--- src/rtl/mem_arb_if.sv ---
// Shared package and handshake interfaces for the core-to-SRAM arbiter.
// Fetch, load/store and SRAM macro bundles.
package mem_arb_pkg;
  localparam int XW = 32;

  typedef struct packed {
    logic [XW-1:0] addr;
    logic          wr;
    logic [XW-1:0] data;
    logic [3:0]    strobe;
  } ldst_req_t;

  typedef struct packed {
    logic [XW-1:0] data;
    logic          ok;
  } ldst_rsp_t;
endpackage

interface ifetch_if_t #(
  parameter int AW = 32,
  parameter int DW = 32
);
  logic          req_vld;
  logic          req_rdy;
  logic [AW-1:0] req_pc;
  logic          rsp_vld;
  logic          rsp_rdy;
  logic [DW-1:0] rsp_ir;

  modport slave (
    input  req_vld, req_pc, rsp_rdy,
    output req_rdy, rsp_vld, rsp_ir
  );
  modport master (
    output req_vld, req_pc, rsp_rdy,
    input  req_rdy, rsp_vld, rsp_ir
  );
endinterface

interface ldst_if_t;
  import mem_arb_pkg::*;
  logic      req_vld;
  logic      req_rdy;
  ldst_req_t req_pkt;
  ldst_rsp_t rsp_pkt;

  modport slave (
    input  req_vld, req_pkt,
    output req_rdy, rsp_pkt
  );
  modport master (
    output req_vld, req_pkt,
    input  req_rdy, rsp_pkt
  );
endinterface

interface sram_if_t #(
  parameter int SAW = 15,
  parameter int DW  = 32
);
  logic [SAW-1:0] addr;
  logic           wen;
  logic [DW-1:0]  wdata;
  logic [DW-1:0]  rdata;

  modport master (
    output addr, wen, wdata,
    input  rdata
  );
  modport slave (
    input  addr, wen, wdata,
    output rdata
  );
endinterface

--- src/rtl/mem_arb.sv ---
// Single-port SRAM arbiter: load/store priority with a fetch
// starvation guard; partial stores done as read-modify-write.
module mem_arb
  import mem_arb_pkg::*;
#(
  parameter int             AW         = 32,
  parameter int             DW         = 32,
  parameter int             SAW        = 15,
  parameter logic [AW-1:0]  BASE       = 32'h0000_0000,
  parameter int             STARVE_MAX = 4,
  parameter logic [DW-1:0]  BAD_IR     = 32'h0000_0000
) (
  input  logic      clk,
  input  logic      rst_n,
  ifetch_if_t.slave ifetch,
  ldst_if_t.slave   ldst,
  sram_if_t.master  sram
);
  localparam int CW = $clog2(STARVE_MAX + 1);

  typedef enum logic [1:0] {
    IDLE, LS_RD, RMW_RD, IF_RD
  } state_t;

  state_t          state, state_nx;
  logic [CW-1:0]   starve_cnt, starve_nx;
  logic            rsp_vld;
  logic [DW-1:0]   rsp_ir;
  logic            buf_ld;
  logic [DW-1:0]   buf_nx;
  ldst_req_t       pkt;
  ldst_rsp_t       rsp;
  logic            ls_rdy, if_rdy;
  logic [SAW-1:0]  s_addr;
  logic            s_wen;
  logic [DW-1:0]   s_wdata;
  logic [DW-1:0]   merged;
  logic            ls_win, if_win;
  logic            if_pend, ls_gnt, if_gnt;
  logic            unused;

  assign pkt     = ldst.req_pkt;
  assign ls_win  = pkt.addr[AW-1:SAW+2] == BASE[AW-1:SAW+2];
  assign if_win  = ifetch.req_pc[AW-1:SAW+2] == BASE[AW-1:SAW+2];
  assign if_pend = ifetch.req_vld && !rsp_vld;
  assign unused  = ^{pkt.addr[1:0], ifetch.req_pc[1:0]};

  // Grants only exist out of reset so outputs fall to idle at once
  assign ls_gnt = rst_n && state == IDLE && ldst.req_vld &&
                  !(if_pend && starve_cnt == CW'(STARVE_MAX));
  assign if_gnt = rst_n && state == IDLE && !ls_gnt && if_pend;

  always_comb begin
    merged = sram.rdata;
    for (int i = 0; i < DW / 8; i++) begin
      if (pkt.strobe[i]) merged[8*i +: 8] = pkt.data[8*i +: 8];
    end
  end

  always_comb begin
    state_nx  = state;
    starve_nx = starve_cnt;
    s_addr    = '0;
    s_wen     = 1'b0;
    s_wdata   = '0;
    ls_rdy    = 1'b0;
    if_rdy    = 1'b0;
    rsp       = '0;
    buf_ld    = 1'b0;
    buf_nx    = rsp_ir;
    unique case (state)
      IDLE: begin
        if (ls_gnt) begin
          starve_nx = if_pend ? starve_cnt + CW'(1) : '0;
          unique case (1'b1)
            !ls_win: ls_rdy = 1'b1;
            ls_win && pkt.wr && pkt.strobe == 4'hF: begin
              s_addr  = pkt.addr[SAW+1:2];
              s_wen   = 1'b1;
              s_wdata = pkt.data;
              ls_rdy  = 1'b1;
              rsp.ok  = 1'b1;
            end
            ls_win && pkt.wr && pkt.strobe == 4'h0: begin
              ls_rdy = 1'b1;
              rsp.ok = 1'b1;
            end
            ls_win && !pkt.wr: begin
              s_addr   = pkt.addr[SAW+1:2];
              state_nx = LS_RD;
            end
            default: begin
              s_addr   = pkt.addr[SAW+1:2];
              state_nx = RMW_RD;
            end
          endcase
        end else if (if_gnt) begin
          starve_nx = '0;
          if_rdy    = 1'b1;
          if (if_win) begin
            s_addr   = ifetch.req_pc[SAW+1:2];
            state_nx = IF_RD;
          end else begin
            buf_ld = 1'b1;
            buf_nx = BAD_IR;
          end
        end else begin
          starve_nx = '0;
        end
      end
      LS_RD: begin
        ls_rdy   = 1'b1;
        rsp.data = sram.rdata;
        rsp.ok   = 1'b1;
        state_nx = IDLE;
      end
      RMW_RD: begin
        s_addr   = pkt.addr[SAW+1:2];
        s_wen    = 1'b1;
        s_wdata  = merged;
        ls_rdy   = 1'b1;
        rsp.ok   = 1'b1;
        state_nx = IDLE;
      end
      IF_RD: begin
        buf_ld   = 1'b1;
        buf_nx   = sram.rdata;
        state_nx = IDLE;
      end
    endcase
  end

  always_ff @(posedge clk or negedge rst_n) begin
    if (!rst_n) begin
      state      <= IDLE;
      starve_cnt <= '0;
      rsp_vld    <= 1'b0;
      rsp_ir     <= '0;
    end else begin
      state      <= state_nx;
      starve_cnt <= starve_nx;
      if (buf_ld) begin
        rsp_vld <= 1'b1;
        rsp_ir  <= buf_nx;
      end else if (rsp_vld && ifetch.rsp_rdy) begin
        rsp_vld <= 1'b0;
      end
    end
  end

  assign sram.addr      = s_addr;
  assign sram.wen       = s_wen;
  assign sram.wdata     = s_wdata;
  assign ldst.req_rdy   = ls_rdy;
  assign ldst.rsp_pkt   = rsp;
  assign ifetch.req_rdy = if_rdy;
  assign ifetch.rsp_vld = rsp_vld;
  assign ifetch.rsp_ir  = rsp_ir;
endmodule

--- src/flat_wrapper.sv ---
// flat-port wrapper written by rule: the top's interface ports become plain ports
module mem_arb_flat import mem_arb_pkg::*;
#(
  parameter int             AW         = 32,
  parameter int             DW         = 32,
  parameter int             SAW        = 15,
  parameter logic [AW-1:0]  BASE       = 32'h0000_0000,
  parameter int             STARVE_MAX = 4,
  parameter logic [DW-1:0]  BAD_IR     = 32'h0000_0000
)
  (clk, rst_n, ifetch_req_vld, ifetch_req_pc, ifetch_rsp_rdy, ifetch_req_rdy, ifetch_rsp_vld, ifetch_rsp_ir, ldst_req_vld, ldst_req_pkt, ldst_req_rdy, ldst_rsp_pkt, sram_addr, sram_wen, sram_wdata, sram_rdata);
  ifetch_if_t #(.AW(AW), .DW(DW)) ifetch_i ();
  ldst_if_t ldst_i ();
  sram_if_t #(.SAW(SAW), .DW(DW)) sram_i ();
  input  logic clk;
  input  logic rst_n;
  input wire logic [$bits(ifetch_i.req_vld)-1:0] ifetch_req_vld;
  input wire logic [$bits(ifetch_i.req_pc)-1:0] ifetch_req_pc;
  input wire logic [$bits(ifetch_i.rsp_rdy)-1:0] ifetch_rsp_rdy;
  output wire logic [$bits(ifetch_i.req_rdy)-1:0] ifetch_req_rdy;
  output wire logic [$bits(ifetch_i.rsp_vld)-1:0] ifetch_rsp_vld;
  output wire logic [$bits(ifetch_i.rsp_ir)-1:0] ifetch_rsp_ir;
  input wire logic [$bits(ldst_i.req_vld)-1:0] ldst_req_vld;
  input wire logic [$bits(ldst_i.req_pkt)-1:0] ldst_req_pkt;
  output wire logic [$bits(ldst_i.req_rdy)-1:0] ldst_req_rdy;
  output wire logic [$bits(ldst_i.rsp_pkt)-1:0] ldst_rsp_pkt;
  output wire logic [$bits(sram_i.addr)-1:0] sram_addr;
  output wire logic [$bits(sram_i.wen)-1:0] sram_wen;
  output wire logic [$bits(sram_i.wdata)-1:0] sram_wdata;
  input wire logic [$bits(sram_i.rdata)-1:0] sram_rdata;
  assign ifetch_i.req_vld = ifetch_req_vld;
  assign ifetch_i.req_pc = ifetch_req_pc;
  assign ifetch_i.rsp_rdy = ifetch_rsp_rdy;
  assign ifetch_req_rdy = ifetch_i.req_rdy;
  assign ifetch_rsp_vld = ifetch_i.rsp_vld;
  assign ifetch_rsp_ir = ifetch_i.rsp_ir;
  assign ldst_i.req_vld = ldst_req_vld;
  assign ldst_i.req_pkt = ldst_req_pkt;
  assign ldst_req_rdy = ldst_i.req_rdy;
  assign ldst_rsp_pkt = ldst_i.rsp_pkt;
  assign sram_addr = sram_i.addr;
  assign sram_wen = sram_i.wen;
  assign sram_wdata = sram_i.wdata;
  assign sram_i.rdata = sram_rdata;
  mem_arb #(.AW(AW), .DW(DW), .SAW(SAW), .BASE(BASE), .STARVE_MAX(STARVE_MAX), .BAD_IR(BAD_IR)) u_core (.clk(clk), .rst_n(rst_n), .ifetch(ifetch_i), .ldst(ldst_i), .sram(sram_i));
endmodule
--- config.mk ---
export PLATFORM = asap7
export DESIGN_NAME = mem_arb_flat
export DESIGN_NICKNAME = d
export VERILOG_FILES = /design/src/rtl/mem_arb_if.sv /design/src/rtl/mem_arb.sv /design/src/flat_wrapper.sv
export SDC_FILE = /design/constraint.sdc
export NUM_CORES = 1
export LEC_CHECK = 0
export BUFFER_PORTS_ARGS = -buffer_cell BUFx4_ASAP7_75t_R
export CAP_MARGIN = 10
export CORE_UTILIZATION = 42
export CORNER = WC
export DETAILED_ROUTE_END_ITERATION = 16
export GPL_ROUTABILITY_DRIVEN = 0
export PLACE_DENSITY_LB_ADDON = 0.25
export SYNTH_ARGS = -nofsm -noshare
export SYNTH_HDL_FRONTEND = slang
export SYNTH_SLANG_ARGS = --single-unit
--- constraint.sdc ---
# times in ps, capacitances in fF
create_clock -name clk -period 411 [get_ports clk]
set_input_delay 20.55 -clock clk [delete_from_list [all_inputs] [get_ports clk]]
set_output_delay 20.55 -clock clk [all_outputs]
set_load 3 [all_outputs]
# Word-level counts from Yosys, hierarchy flattened
# Index checks and enable logic that the tools add are counted.
# W data, S select, Z words.
# totals
ff_bits	38
output_inout_bits	116
wordCells	88
# classes
addsub	1
eq_ne	11
mux	42
reduce_logical	30
# op_table
cell	count
$mux W32	6
$pmux W32 S2	2
$mux W15	4
$mux W8	4
$logic_not A15 Y1	2
$pmux W15 S2	1
$mux W1	14
$logic_and A1 B1 Y1	12
$pmux W1 S2	4
$pmux W2 S2	2
$mux W2	3
$mux W3	2
$ne A3 B1 Y1 const B	2
$reduce_or A2 Y1	3
$reduce_or A3 Y1	2
$logic_not A1 Y1	5
$reduce_and A5 Y1	1
$eq A2 B2 Y1 const B	2
$eq A4 B4 Y1 const B	1
$logic_not A4 Y1	1
$ne A2 B2 Y1 const B	2
$reduce_bool A2 Y1	2
$add A3 B1 Y3 const B	1
$eq A3 B3 Y1 const B	1
5 further kinds	5

# Longest topological paths before layout
# Gate-level depths: netlist of run 1.
# depth
ltp_word	12
mapped_depth	7

# Worst setup path after synthesis of run 1
# OpenSTA, ideal clock, no wires.
# synth_timing
path_kind	register to output
from	register u_core.starve_cnt[0]
to	output port sram_addr[10]
arrival_time_ps	395.2
t_required_ps	390.4
path_slack_ps	-4.7
path_stages_with_launch	7
path_cell_list	DFFASRHQNx1 > AND4x2 > AOI211x1 > AO32x1 > BUFx6f > AO32x1 > BUFx3
# synth_via
elab_chain_cells	10
# synth_rtl
item	line_no	source
start: declaration	mem_arb.sv:26	logic [CW-1:0] starve_cnt, starve_nx;
start signal: assignment	mem_arb.sv:141	starve_cnt <= starve_nx;
$eq A3 B3 Y1 (*)	mem_arb.sv:50	!(if_pend && starve_cnt == CW'(STARVE_MAX));
$logic_and A1 B1 Y1 (*)	mem_arb.sv:50	
$logic_not A1 Y1 (*)	mem_arb.sv:50	
$logic_and A1 B1 Y1 (*)	mem_arb.sv:49	assign ls_gnt = rst_n && state == IDLE && ldst.req_vld &&
$logic_not A1 Y1	mem_arb.sv:51	assign if_gnt = rst_n && state == IDLE && !ls_gnt && if_pend;
$logic_and A1 B1 Y1 (2 in a row)	mem_arb.sv:51	
$mux W15	mem_arb.sv:97	end else if (if_gnt) begin
$mux W15 (*)	mem_arb.sv:73	if (ls_gnt) begin
$pmux W15 S2 (*)	mem_arb.sv:71	unique case (state)
end: declaration	flat_wrapper.sv:27	output wire logic [$bits(sram_i.addr)-1:0] sram_addr;
# Every way passes the cells marked *; elsewhere a longest branch is shown, timed or not.

# Final worst setup path of run 1
# layout_timing
from	register u_core.starve_cnt[1]
to	output port sram_addr[0]
# The elaborated chain is that of the path after synthesis.

==> metrics.md, run 1 <==
| Metric | Value |
|---|---|
| Hold EP | u_core.ifetch.rsp_ir[16] |
| Fin. max-slew vios | 0 |
| Power per cell area | 1830 nW/um2 |
| Clock Pin Slew Worst Setup and Hold Paths | around 36 ps |
| Clock skew | approximately 5.1 ps |
| Asr flop ratio synth | 100% |
| Setup slack after layout | -80.9 ps |
| Die Y | 13.4 um |
| Initial Util | 42.4% |
| Congestion Overflow GR | 0 |
| Achievable frequency | just over 2 GHz |
| Violations in the final reports | setup timing |
| Setup_tns | -4236 ps |
| Final period util | 120% |
| Worst-skew pair later-pin latency | 83 ps |
| Top cells by area, synth | DFFASRHQNx1, AND2x2, AO21x1 |
| CTS tree | built |
| Worst Setup Path Type | register to output pin |
| Most frequent cells in the layout | BUFx4, BUFx6f, AND2x2, AO21x1, BUFx2 |
| Vias in the first global route | 5,920 |
| Share of the synthesized area in the top cell type | a little over a quarter |
| Ys Warns | 1 |
| Cell taking the most area after synthesis | DFFASRHQNx1 |
| Critical path launch point type | register |
| Routed wire length | 2080 um |
| GRT Util Overall | between 10% and 20% |
| Worst EP arrival | between 400 and 500 ps |
| CP endpoint kind | output pin |
| Yosys cell types | 28 |
| PortBufs | around 250 |
| Max Root-Sink Buffers | 2 |
| Placed Instance Area | 79.8 um2 |
| Routed length per instance | ~2.3 um |
| RSZ-0062 raised after global routing | yes |
| First-pass GRT wire length | 3040 um |
| Worst min-delay path startpoint | sram_rdata[16] |
| DRC violations left | 0 |
| Sequential cell area fraction in the yosys report | 26.3% |
| Post-Syn Instances | roughly 500 |
| Largest net degree at the start of global routing | 37 |
| VDD IR max | 1420 uV |
| Core area | 129 um2 |
| Routed Antenna Nets | 0 |
| Full die area | 180 um2 |
| Io pins | 254 |
| Status | finished with violations |
| Final Critical Period | between 400 and 500 ps |
| Final core occ | between 70% and 80% |
| Top_reg_cell synth | DFFASRHQNx1 |
| Clock root buffer | BUFx4 |
| LEAKAGE | 1.92 uW |
| Worst Reg-to-Reg Cells | 8 |
| Post-detail-place hpwl | 1390 um |
| Initial DRC count | 148 |
| CTS Sinks | 38 |
| Worst slew margin | 46.9% |
| Worst min-delay path class | input port to register |
| Least-Margin Pin Slew | 170 ps |
| R2r setup slk | -16 ps |
| Hold Crit Depth | 3 |
| Vias | 6,261 |
| Reg2reg start | u_core.state[0] |
| Fin nets | 944 |
| Endpoints failing setup | 115 |
| First-pass DRT Iterations | 4 |
| Worst Path Required | 390 ps |
| Seq cells post-synth | 38 |
| Synthesized area | 54.8 um2 |
| Avg Inst Size Synth | between 0.1 and 0.15 um2 |
| N_diodes | 0 |
| # rows | 42 |
| Commonest non-fill, non-tap cell in the layout | BUFx4 |
| DR vias/cell | 7.03 |
| Worst r2r dst | u_core.ifetch.rsp_ir[14] |
| Critical-path maximum fanout | 8 |
| Final Hold Fails | 0 |
| Place WS | -14.3 ps |
| TritonCTS Buffers | 5 |
| Area growth, synth to finish | 72.5% |
| Max H-tree Level | 2 |
| Share of layout cells above drive strength 1 | 59.4% |
| Cell area after layout | 94.6 um2 |
| Die Width | about 13 um |
| Max-cap viol count | 0 |
[metal layers]
metal / wire [um] / global-route usage, % / vias to the layer above
M7: 0 / 0 / -
M6: 0 / 0 / 0
M5: 123 / 4.18 / 0
M4: 306 / 6.41 / 135
M3: 1020 / 27.4 / 611
M2: 637 / 26.9 / 3201
M1: - / - / 2314
[worst max-delay path by stage]
stage | to | startpoint | slack (ps) | depth (start not counted)
2_1_floorplan | sram_addr[10] | u_core.starve_cnt[0] | -5 | 6
3_3_place_gp | sram_addr[11] | u_core.state[0] | -6 | 5
3_5_place_dp | sram_addr[3] | u_core.state[0] | -14 | 5
4_1_cts | sram_addr[3] | u_core.state[1] | -84 | 6
5_1_grt | sram_addr[2] | u_core.ifetch.rsp_vld | -94 | 6
6_report | sram_addr[0] | u_core.starve_cnt[1] | -81 | 6
[sequential cells by signal, summed over array words and instances, names as in the netlist]
name,flops
u_core.starve_cnt,3
u_core.state,2
u_core.ifetch.rsp_ir,32
u_core.ifetch.rsp_vld,1
[power by group]
| group | leakage (uW) | switching, uW | total [uW] | internal, uW |
|---|---|---|---|---|
| Clock | 0.0167 | 30.3 | 63.7 | 33.4 |
| Sequential | 0.0684 | 0.192 | 47.1 | 46.8 |
| Combinational | 1.84 | 23.2 | 62.8 | 37.8 |
| Total | 1.92 | 53.6 | 173 | 118 |
[cells in the mapped netlist (2+ instances only)]
library cell	count
AO21x1	72
OR3x1	3
AND2x2	100
OR2x2	2
AO32x1	48
NAND2x1	5
AND4x2	2
BUFx6f	3
AO211x2	2
OA21x2	2
AND5x1	2
INVx1	43
BUFx2	73
BUFx3	14
AND4x1	36
AND3x1	35
OR4x1	7
NOR2x1	5
DFFASRHQNx1	38
[worst max-delay path, stage by stage, from the launching register on]
cell         delay [ps]
DFFASRHQNx1          93
AND4x2               59
AOI211x1             35
BUFx3                41
AO32x2               72
AO32x1               54
BUFx6f               31
[through the flow]
| step | std cells | total power (uW) | hold slack, ps |
|---|---|---|---|
| floorplan | 538 | 65.9 | -7.70 |
| global route | 891 | 178 | 7.37 |
| CTS | 881 | 170 | 0.826 |
| finish | 891 | 173 | 11.3 |
| detailed placement | 806 | 101 | 26.0 |
| global placement | 806 | 100 | 26.1 |
[timing repair]
item,CTS,global route
endpoints found under the setup margin,83,117
setup buffers,16,7
cloned,14,6
resized for setup,236,34
hold buffers,37,1
pin swaps,49,30
endpoints found under the hold margin,35,1
[kinds of logic after synthesis]
group           Yosys count  share of synthesized area, %
simple gates            198                          33.1
buf+inv                 135                          16.4
compound gates          129                          24.2
flops                    38                          26.3
other cells               1                        0.0798
[final cells by class]
class / instances / area, um2
Fill cell: 662 / 34.6
Tap cell: 84 / 2.45
Multi-Input combinational cell: 330 / 32.6
Tie cell: 38 / 1.66
Sequential cell: 38 / 14.4
Inverter: 45 / 2.16
Timing Repair Buffer: 348 / 40.3
Clock buffer: 8 / 0.962
(Power assumes the default switching activity.)
==> run 2: changes to the inputs <==
--- a/config.mk
+++ b/config.mk
@@ -12,6 +12,7 @@
 export DETAILED_ROUTE_END_ITERATION = 16
 export GPL_ROUTABILITY_DRIVEN = 0
 export PLACE_DENSITY_LB_ADDON = 0.25
+export REMOVE_ABC_BUFFERS = 1
 export SYNTH_ARGS = -nofsm -noshare
 export SYNTH_HDL_FRONTEND = slang
 export SYNTH_SLANG_ARGS = --single-unit
==> run 2 against run 1 <==
Net effect:
- non-clock buffer count shrank 13
- power shrank 2.9%
- combinational power shrank 5.6%
- largest power group unchanged
- maximum frequency shrank 0.30%
- critical path type unchanged
- core utilization shrank 3.2 points
- the run still ends with setup timing unresolved
==> metrics.md, run 2 (synthesized netlist as in run 1, its figures left out) <==
| Metric | Value |
|---|---|
| Fin. max-slew vios | 0 (unchanged) |
| Top Layer Used | M5 (unchanged) |
| VDD IR max | 952 uV (was 1420 uV) |
| Violations in the final reports | setup timing (unchanged) |
| TritonCTS Buffers | 5 (unchanged) |
| Clock skew | 4.83 ps (was 5.09 ps) |
| Largest net degree at the start of global routing | 34 (was 37) |
| Vias in the first global route | 5,886 (was 5,920) |
| Most frequent cells in the layout | BUFx4, AND2x2, AO21x1, BUFx6f, BUFx2 (was BUFx4, BUFx6f, AND2x2, AO21x1, BUFx2) |
| Initial Util | 42.4% (unchanged) |
| Final core occ | 70.0% (was 73.2%) |
| Post-detail-place hpwl | 1420 um (was 1390 um) |
| Worst EP arrival | 473 ps (was 471 ps) |
| CTS tree | built (unchanged) |
| DR vias/cell | 6.98 (was 7.03) |
| Area growth, synth to finish | 64.8% (was 72.5%) |
| Die Y | 13.4 um (unchanged) |
| Final Hold Fails | 0 (unchanged) |
| Least-Margin Pin Slew | 136 ps (was 170 ps) |
| Power per cell area | 1860 nW/um2 (was 1830 nW/um2) |
| Biggest registers after layout | u_core.ifetch.rsp_ir x32, u_core.starve_cnt x3, u_core.state x2 (unchanged) |
| Worst slew margin | 57.5% (was 46.9%) |
| LEAKAGE | 1.75 uW (was 1.92 uW) |
| CP endpoint kind | output pin (unchanged) |
| Final period util | 120% (about the same) |
| First-pass GRT wire length | 3070 um (was 3040 um) |
| GRT Util Overall | 13.3% (about the same) |
| R2r setup slk | -34 ps (was -16 ps) |
| Routed length per instance | 2.28 um (was 2.34 um) |
| Full die area | 180 um2 (unchanged) |
| Critical path launch point type | register (unchanged) |
| Clock Pin Slew Worst Setup and Hold Paths | 34 ps (was 36 ps) |
| N_diodes | 0 (unchanged) |
| RSZ-0062 raised after global routing | yes (unchanged) |
| Commonest non-fill, non-tap cell in the layout | BUFx4 (unchanged) |
| Critical-path maximum fanout | 24 (was 8) |
| Hold Slack | 1.79 ps (was 11.3 ps) |
| Total power | 168 uW (was 173 uW) |
| Io pins | 254 (unchanged) |
| Clock root buffer | BUFx4 (unchanged) |
| Congestion Overflow GR | 0 (unchanged) |
| WL M3 | 959 um (was 1020 um) |
| Initial DRC count | 152 (was 148) |
| First-pass DRT Iterations | 4 (unchanged) |
| M4 wire len | 317 um (was 306 um) |
| Wl on M2 | 651 um (was 637 um) |
| Max incr delay on CP | 115 ps (was 93 ps) |
| Endpoints failing setup | 118 (was 115) |
| Max-cap viol count | 0 (unchanged) |
| Worst Setup Path Type | register to output pin (unchanged) |
| Worst Path Required | 390 ps (about the same) |
| Vias | 6,128 (was 6,261) |
| Max H-tree Level | 2 (unchanged) |
| Routed wire length | 2010 um (was 2080 um) |
| Core area | 129 um2 (unchanged) |
| Max Root-Sink Buffers | 2 (unchanged) |
| Routed Antenna Nets | 0 (unchanged) |
| Largest Register | u_core.ifetch.rsp_ir (unchanged) |
| Setup slack after layout | -82.4 ps (was -80.9 ps) |
| # rows | 42 (unchanged) |
| Worst min-delay path class | input port to asynchronous set/reset pin (was input port to register) |
| PortBufs | 249 (unchanged) |
| DRC violations left | 0 (unchanged) |
| CP cell instances | BUFx3 > INVx3 > BUFx3 > AND4x1 > AO21x1 > AO21x1 > BUFx4 (was AND4x2 > AOI211x1 > BUFx3 > AO32x2 > AO32x1 > BUFx6f) |
| Crit-path slowest cell | DFFASRHQNx1 (unchanged) |
| Fin nets | 931 (was 944) |
| Status | finished with violations (unchanged) |
| Share of layout cells above drive strength 1 | 58.3% (was 59.4%) |
| Achievable frequency | 2.03 GHz (about the same) |
| Final Critical Period | 493 ps (was 492 ps) |
| Max reg flops | 32 (unchanged) |
| Die Width | 13.4 um (unchanged) |
| CTS Sinks | 38 (unchanged) |
| Worst-skew pair later-pin latency | 81 ps (was 83 ps) |
-- run 2: cell count changes in the layout (fill, tap and decap cells not counted), moves of 3 or more --
| cell | change |
|---|---|
| BUFx3 | +3 |
| BUFx12f | -5 |
| BUFx2 | -5 |
| BUFx6f | -41 |
| BUFx4 | +34 |
-- run 2: per-layer routing --
metal | vias to the layer above | GRT usage, %
M7 | - | 0
M6 | 0 | 0
M5 | 0 | 3.39
M4 | 107 | 7.26
M3 | 560 | 27.2
M2 | 3173 | 27.3
M1 | 2288 | -
-- run 2: worst max-delay path: cells and delay by family (launching register included) --
family	cells	cell delay, ps
AO/OA/AOI/OAI	2	55
buffers and inverters	4	156
flip-flops	1	115
AND/OR/NAND/NOR	1	60
-- run 2: cell type report --
cell class	instances	area (um2)
fillers	679	38.8
flip-flops and latches	38	14.4
well taps	84	2.45
repair buffers	335	36.5
tie cells	38	1.66
multi-input cells	330	32.2
inverters	45	2.16
clock buffers	8	0.962
-- run 2: timing repair --
action | CTS | global route
cloned | 7 | 0
pin swaps | 7 | 6
hold endpoints to repair | 43 | 1
hold buffers | 35 | 1
setup buffers | 16 | 5
resized for setup | 142 | 22
setup endpoints to repair | 83 | 119
-- run 2: power by group --
group	internal [uW]	total, uW	switching [uW]	leakage, uW
logic	35.4	59.3	22.2	1.67
registers	46.8	47.1	0.232	0.0684
clock network	33.4	62.0	28.7	0.0167
total	116	168	51.1	1.75
-- run 2: path summary, 6_finish.rpt --
kind                                             to  cells past startpoint                startpoint
max                                  sram_wdata[10]                      7           u_core.state[1]
max reg2reg                u_core.ifetch.rsp_ir[18]                      8     u_core.ifetch.rsp_vld
max in group asynchronous  u_core.ifetch.rsp_ir[13]                      3                     rst_n
min reg2reg                u_core.ifetch.rsp_ir[20]                      3  u_core.ifetch.rsp_ir[20]
min in group clk                    u_core.state[1]                      3          ldst_req_pkt[36]
min                           u_core.ifetch.rsp_vld                      3                     rst_n
-- run 2: per-stage QoR --
step                std cells  TNS (ps)  area (um2)  setup slack, ps
finish                    878     -5712        90.4            -82.4
global placement          808      -119        79.9            -8.17
CTS                       874     -5125        89.1            -80.4
detailed placement        808      -245        79.9            -16.1
floorplan                 448    -24400        49.5             -289
global route              878     -7055        90.4            -97.9
==> run 3: changes to the inputs <==
--- a/config.mk
+++ b/config.mk
@@ -11,6 +11,7 @@
 export CORNER = WC
 export DETAILED_ROUTE_END_ITERATION = 16
 export GPL_ROUTABILITY_DRIVEN = 0
+export MAX_ROUTING_LAYER = M5
 export PLACE_DENSITY_LB_ADDON = 0.25
 export REMOVE_ABC_BUFFERS = 1
 export SYNTH_ARGS = -nofsm -noshare
==> run 3 against run 2 <==
Net effect:
- the flow still finishes with violations (setup timing)
- global-route usage rose by 3.9 points
- cell area fell by 1.0%
- setup slack improved by 3.9 ps
- routed wire length fell by 2.3%
- register-to-register slack got worse by 6 ps
- clock power barely moved
- combinational power fell by 1%
- first-iteration DRC count fell by 18%
- clock-buffer cell count did not move
- critical path depth fell by 1
- flip-flop and latch count did not move
- critical path type unchanged
- critical endpoint is now sram_wdata[11]
- largest cell class unchanged
- largest power group unchanged
==> metrics.md, run 3 (synthesized netlist as in run 1, its figures left out) <==
| Metric | Value |
|---|---|
| Status | finished with violations (unchanged) |
| Violations in the final reports | setup timing (unchanged) |
| Routed length per instance | 2.24 um (was 2.28 um) |
| Largest net degree at the start of global routing | 34 (unchanged) |
| DRC violations left | 0 (unchanged) |
| Post-detail-place hpwl | 1430 um (was 1420 um) |
| First-pass GRT wire length | 3030 um (was 3070 um) |
| LEAKAGE | 1.71 uW (was 1.75 uW) |
| Worst Setup Path Type | register to output pin (unchanged) |
| DR vias/cell | 6.98 (about the same) |
| PortBufs | 249 (unchanged) |
| Cell area after layout | 89.4 um2 (was 90.4 um2) |
| Placed Instance Area | 79.9 um2 (unchanged) |
| First-pass DRT Iterations | 4 (unchanged) |
| Achievable frequency | 2.04 GHz (was 2.03 GHz) |
| Die Y | 13.4 um (unchanged) |
| RSZ-0062 raised after global routing | yes (unchanged) |
| Worst-skew pair later-pin latency | 81 ps (about the same) |
| Clock skew | 4.35 ps (was 4.83 ps) |
| Congestion Overflow GR | 0 (unchanged) |
| Fin. max-slew vios | 0 (unchanged) |
| Commonest non-fill, non-tap cell in the layout | BUFx4 (unchanged) |
| Biggest registers after layout | u_core.ifetch.rsp_ir x32, u_core.starve_cnt x3, u_core.state x2 (unchanged) |
| Routed wire length | 1960 um (was 2010 um) |
| Placed cells | 808 (unchanged) |
| Wl on M2 | 665 um (was 651 um) |
| Max-cap viol count | 0 (unchanged) |
| Power per cell area | 1870 nW/um2 (was 1860 nW/um2) |
| TritonCTS Buffers | 5 (unchanged) |
| Vias in the first global route | 6,004 (was 5,886) |
| Clock root buffer | BUFx4 (unchanged) |
| Max Root-Sink Buffers | 2 (unchanged) |
| VDD IR max | 958 uV (was 952 uV) |
| Area growth, synth to finish | 63.1% (was 64.8%) |
| Setup slack after layout | -78.4 ps (was -82.4 ps) |
| GRT Util Overall | 17.2% (was 13.3%) |
| WL M3 | 906 um (was 959 um) |
| CP startpoint | u_core.state[0] (was u_core.state[1]) |
| Die Width | 13.4 um (unchanged) |
| M4 wire len | 287 um (was 317 um) |
| Full die area | 180 um2 (unchanged) |
| Worst EP arrival | 469 ps (was 473 ps) |
| Final Critical Period | 489 ps (was 493 ps) |
| # rows | 42 (unchanged) |
| Clock Pin Slew Worst Setup and Hold Paths | 34 ps (about the same) |
| Multi-input logic area | 32.0 um2 (was 32.2 um2) |
| Reg area | 14.4 um2 (unchanged) |
| Core area | 129 um2 (unchanged) |
| Max H-tree Level | 2 (unchanged) |
| Fill count | 645 (was 679) |
| Worst Path Required | 390 ps (about the same) |
| Initial DRC count | 124 (was 152) |
| Initial Util | 42.4% (unchanged) |
| Final period util | 119% (was 120%) |
| Top Layer Used | M5 (unchanged) |
| N_diodes | 0 (unchanged) |
| Most frequent cells in the layout | BUFx4, AND2x2, AO21x1, BUFx2, AO32x1 (was BUFx4, AND2x2, AO21x1, BUFx6f, BUFx2) |
| CTS tree | built (unchanged) |
| Worst slew margin | 57.3% (was 57.5%) |
| Final Non-Filler Cells | 875 (was 878) |
| Least-Margin Pin Slew | 137 ps (was 136 ps) |
| Io pins | 254 (unchanged) |
| Critical path launch point type | register (unchanged) |
| Routed Antenna Nets | 0 (unchanged) |
| Worst min-delay path class | input port to asynchronous set/reset pin (unchanged) |
| Critical-path maximum fanout | 21 (was 24) |
| Final Hold Fails | 0 (unchanged) |
| Endpoints failing setup | 116 (was 118) |
| Fin nets | 928 (was 931) |
| Max reg flops | 32 (unchanged) |
| Reg2reg start | u_core.state[0] (was u_core.ifetch.rsp_vld) |
| Vias | 6,109 (was 6,128) |
| CP endpoint kind | output pin (unchanged) |
| CTS Sinks | 38 (unchanged) |
| Share of layout cells above drive strength 1 | 58.0% (was 58.3%) |
| Largest Register | u_core.ifetch.rsp_ir (unchanged) |
run 3: cell count changes in the layout (fill, tap and decap cells not counted), sizes merged:
cell	delta
BUF	-3
run 3: timing repair:
| action | CTS | global route |
|---|---|---|
| setup endpoints to repair | 83 | 118 |
| gates resized for setup | 130 | 20 |
| cloned | 8 | 0 |
| hold endpoints to repair | 43 | 2 |
| setup buffers | 17 | 2 |
| hold buffers | 35 | 2 |
| pin swaps | 6 | 6 |
run 3: worst paths after layout:
| path | end | slack (ps) | cells after the start |
|---|---|---|---|
| min in group clk | u_core.ifetch.rsp_ir[19] | 12 | 3 |
| min | u_core.ifetch.rsp_vld | 1 | 3 |
| max | sram_wdata[11] | -78 | 6 |
| max reg2reg | u_core.ifetch.rsp_ir[23] | -40 | 8 |
| min reg2reg | u_core.ifetch.rsp_ir[20] | 126 | 3 |
| max in group asynchronous | u_core.ifetch.rsp_ir[15] | 355 | 3 |
run 3: through the flow:
stage | hold WS, ps | total power (uW) | util [%] | setup WS [ps] | TNS, ps
2_1_floorplan | -7.70 | 63.7 | - | -289 | -24400
3_3_place_gp | 32.7 | 100 | 61.8 | -8.28 | -120
3_5_place_dp | 32.5 | 101 | 61.8 | -17.2 | -254
4_1_cts | 0.895 | 167 | 69.2 | -73.0 | -4584
5_1_grt | 2.33 | 173 | 69.2 | -91.7 | -6905
6_report | 1.49 | 168 | 69.2 | -78.4 | -5541
run 3: final cells by class:
class / instances / area share [%]
repair buffers: 332 / 40.0
clock buffers: 8 / 1.08
flip-flops and latches: 38 / 16.1
tie cells: 38 / 1.86
multi-input cells: 330 / 35.8
inverters: 45 / 2.41
well taps: 84 / 2.74
run 3: per-layer routing:
layer  GRT usage (%)  up-vias
M1                 -     2282
M7                 -        -
M6                 -        0
M2              27.6     3149
M3              26.7      560
M5              3.87        0
M4              6.35      118
run 3: critical path, stage by stage, from the launching register on:
cell and delay (ps):
DFFASRHQNx1 112, NAND3x1 31, AOI211x1 47, AND3x2 73, BUFx12f 38, AO21x1 36
BUFx4 42
run 3: power by group:
group,total [uW],switching [uW],internal [uW]
clock,61.9,28.5,33.4
sequential,47.1,0.193,46.8
combinational,58.7,21.9,35.1
total,168,50.6,115
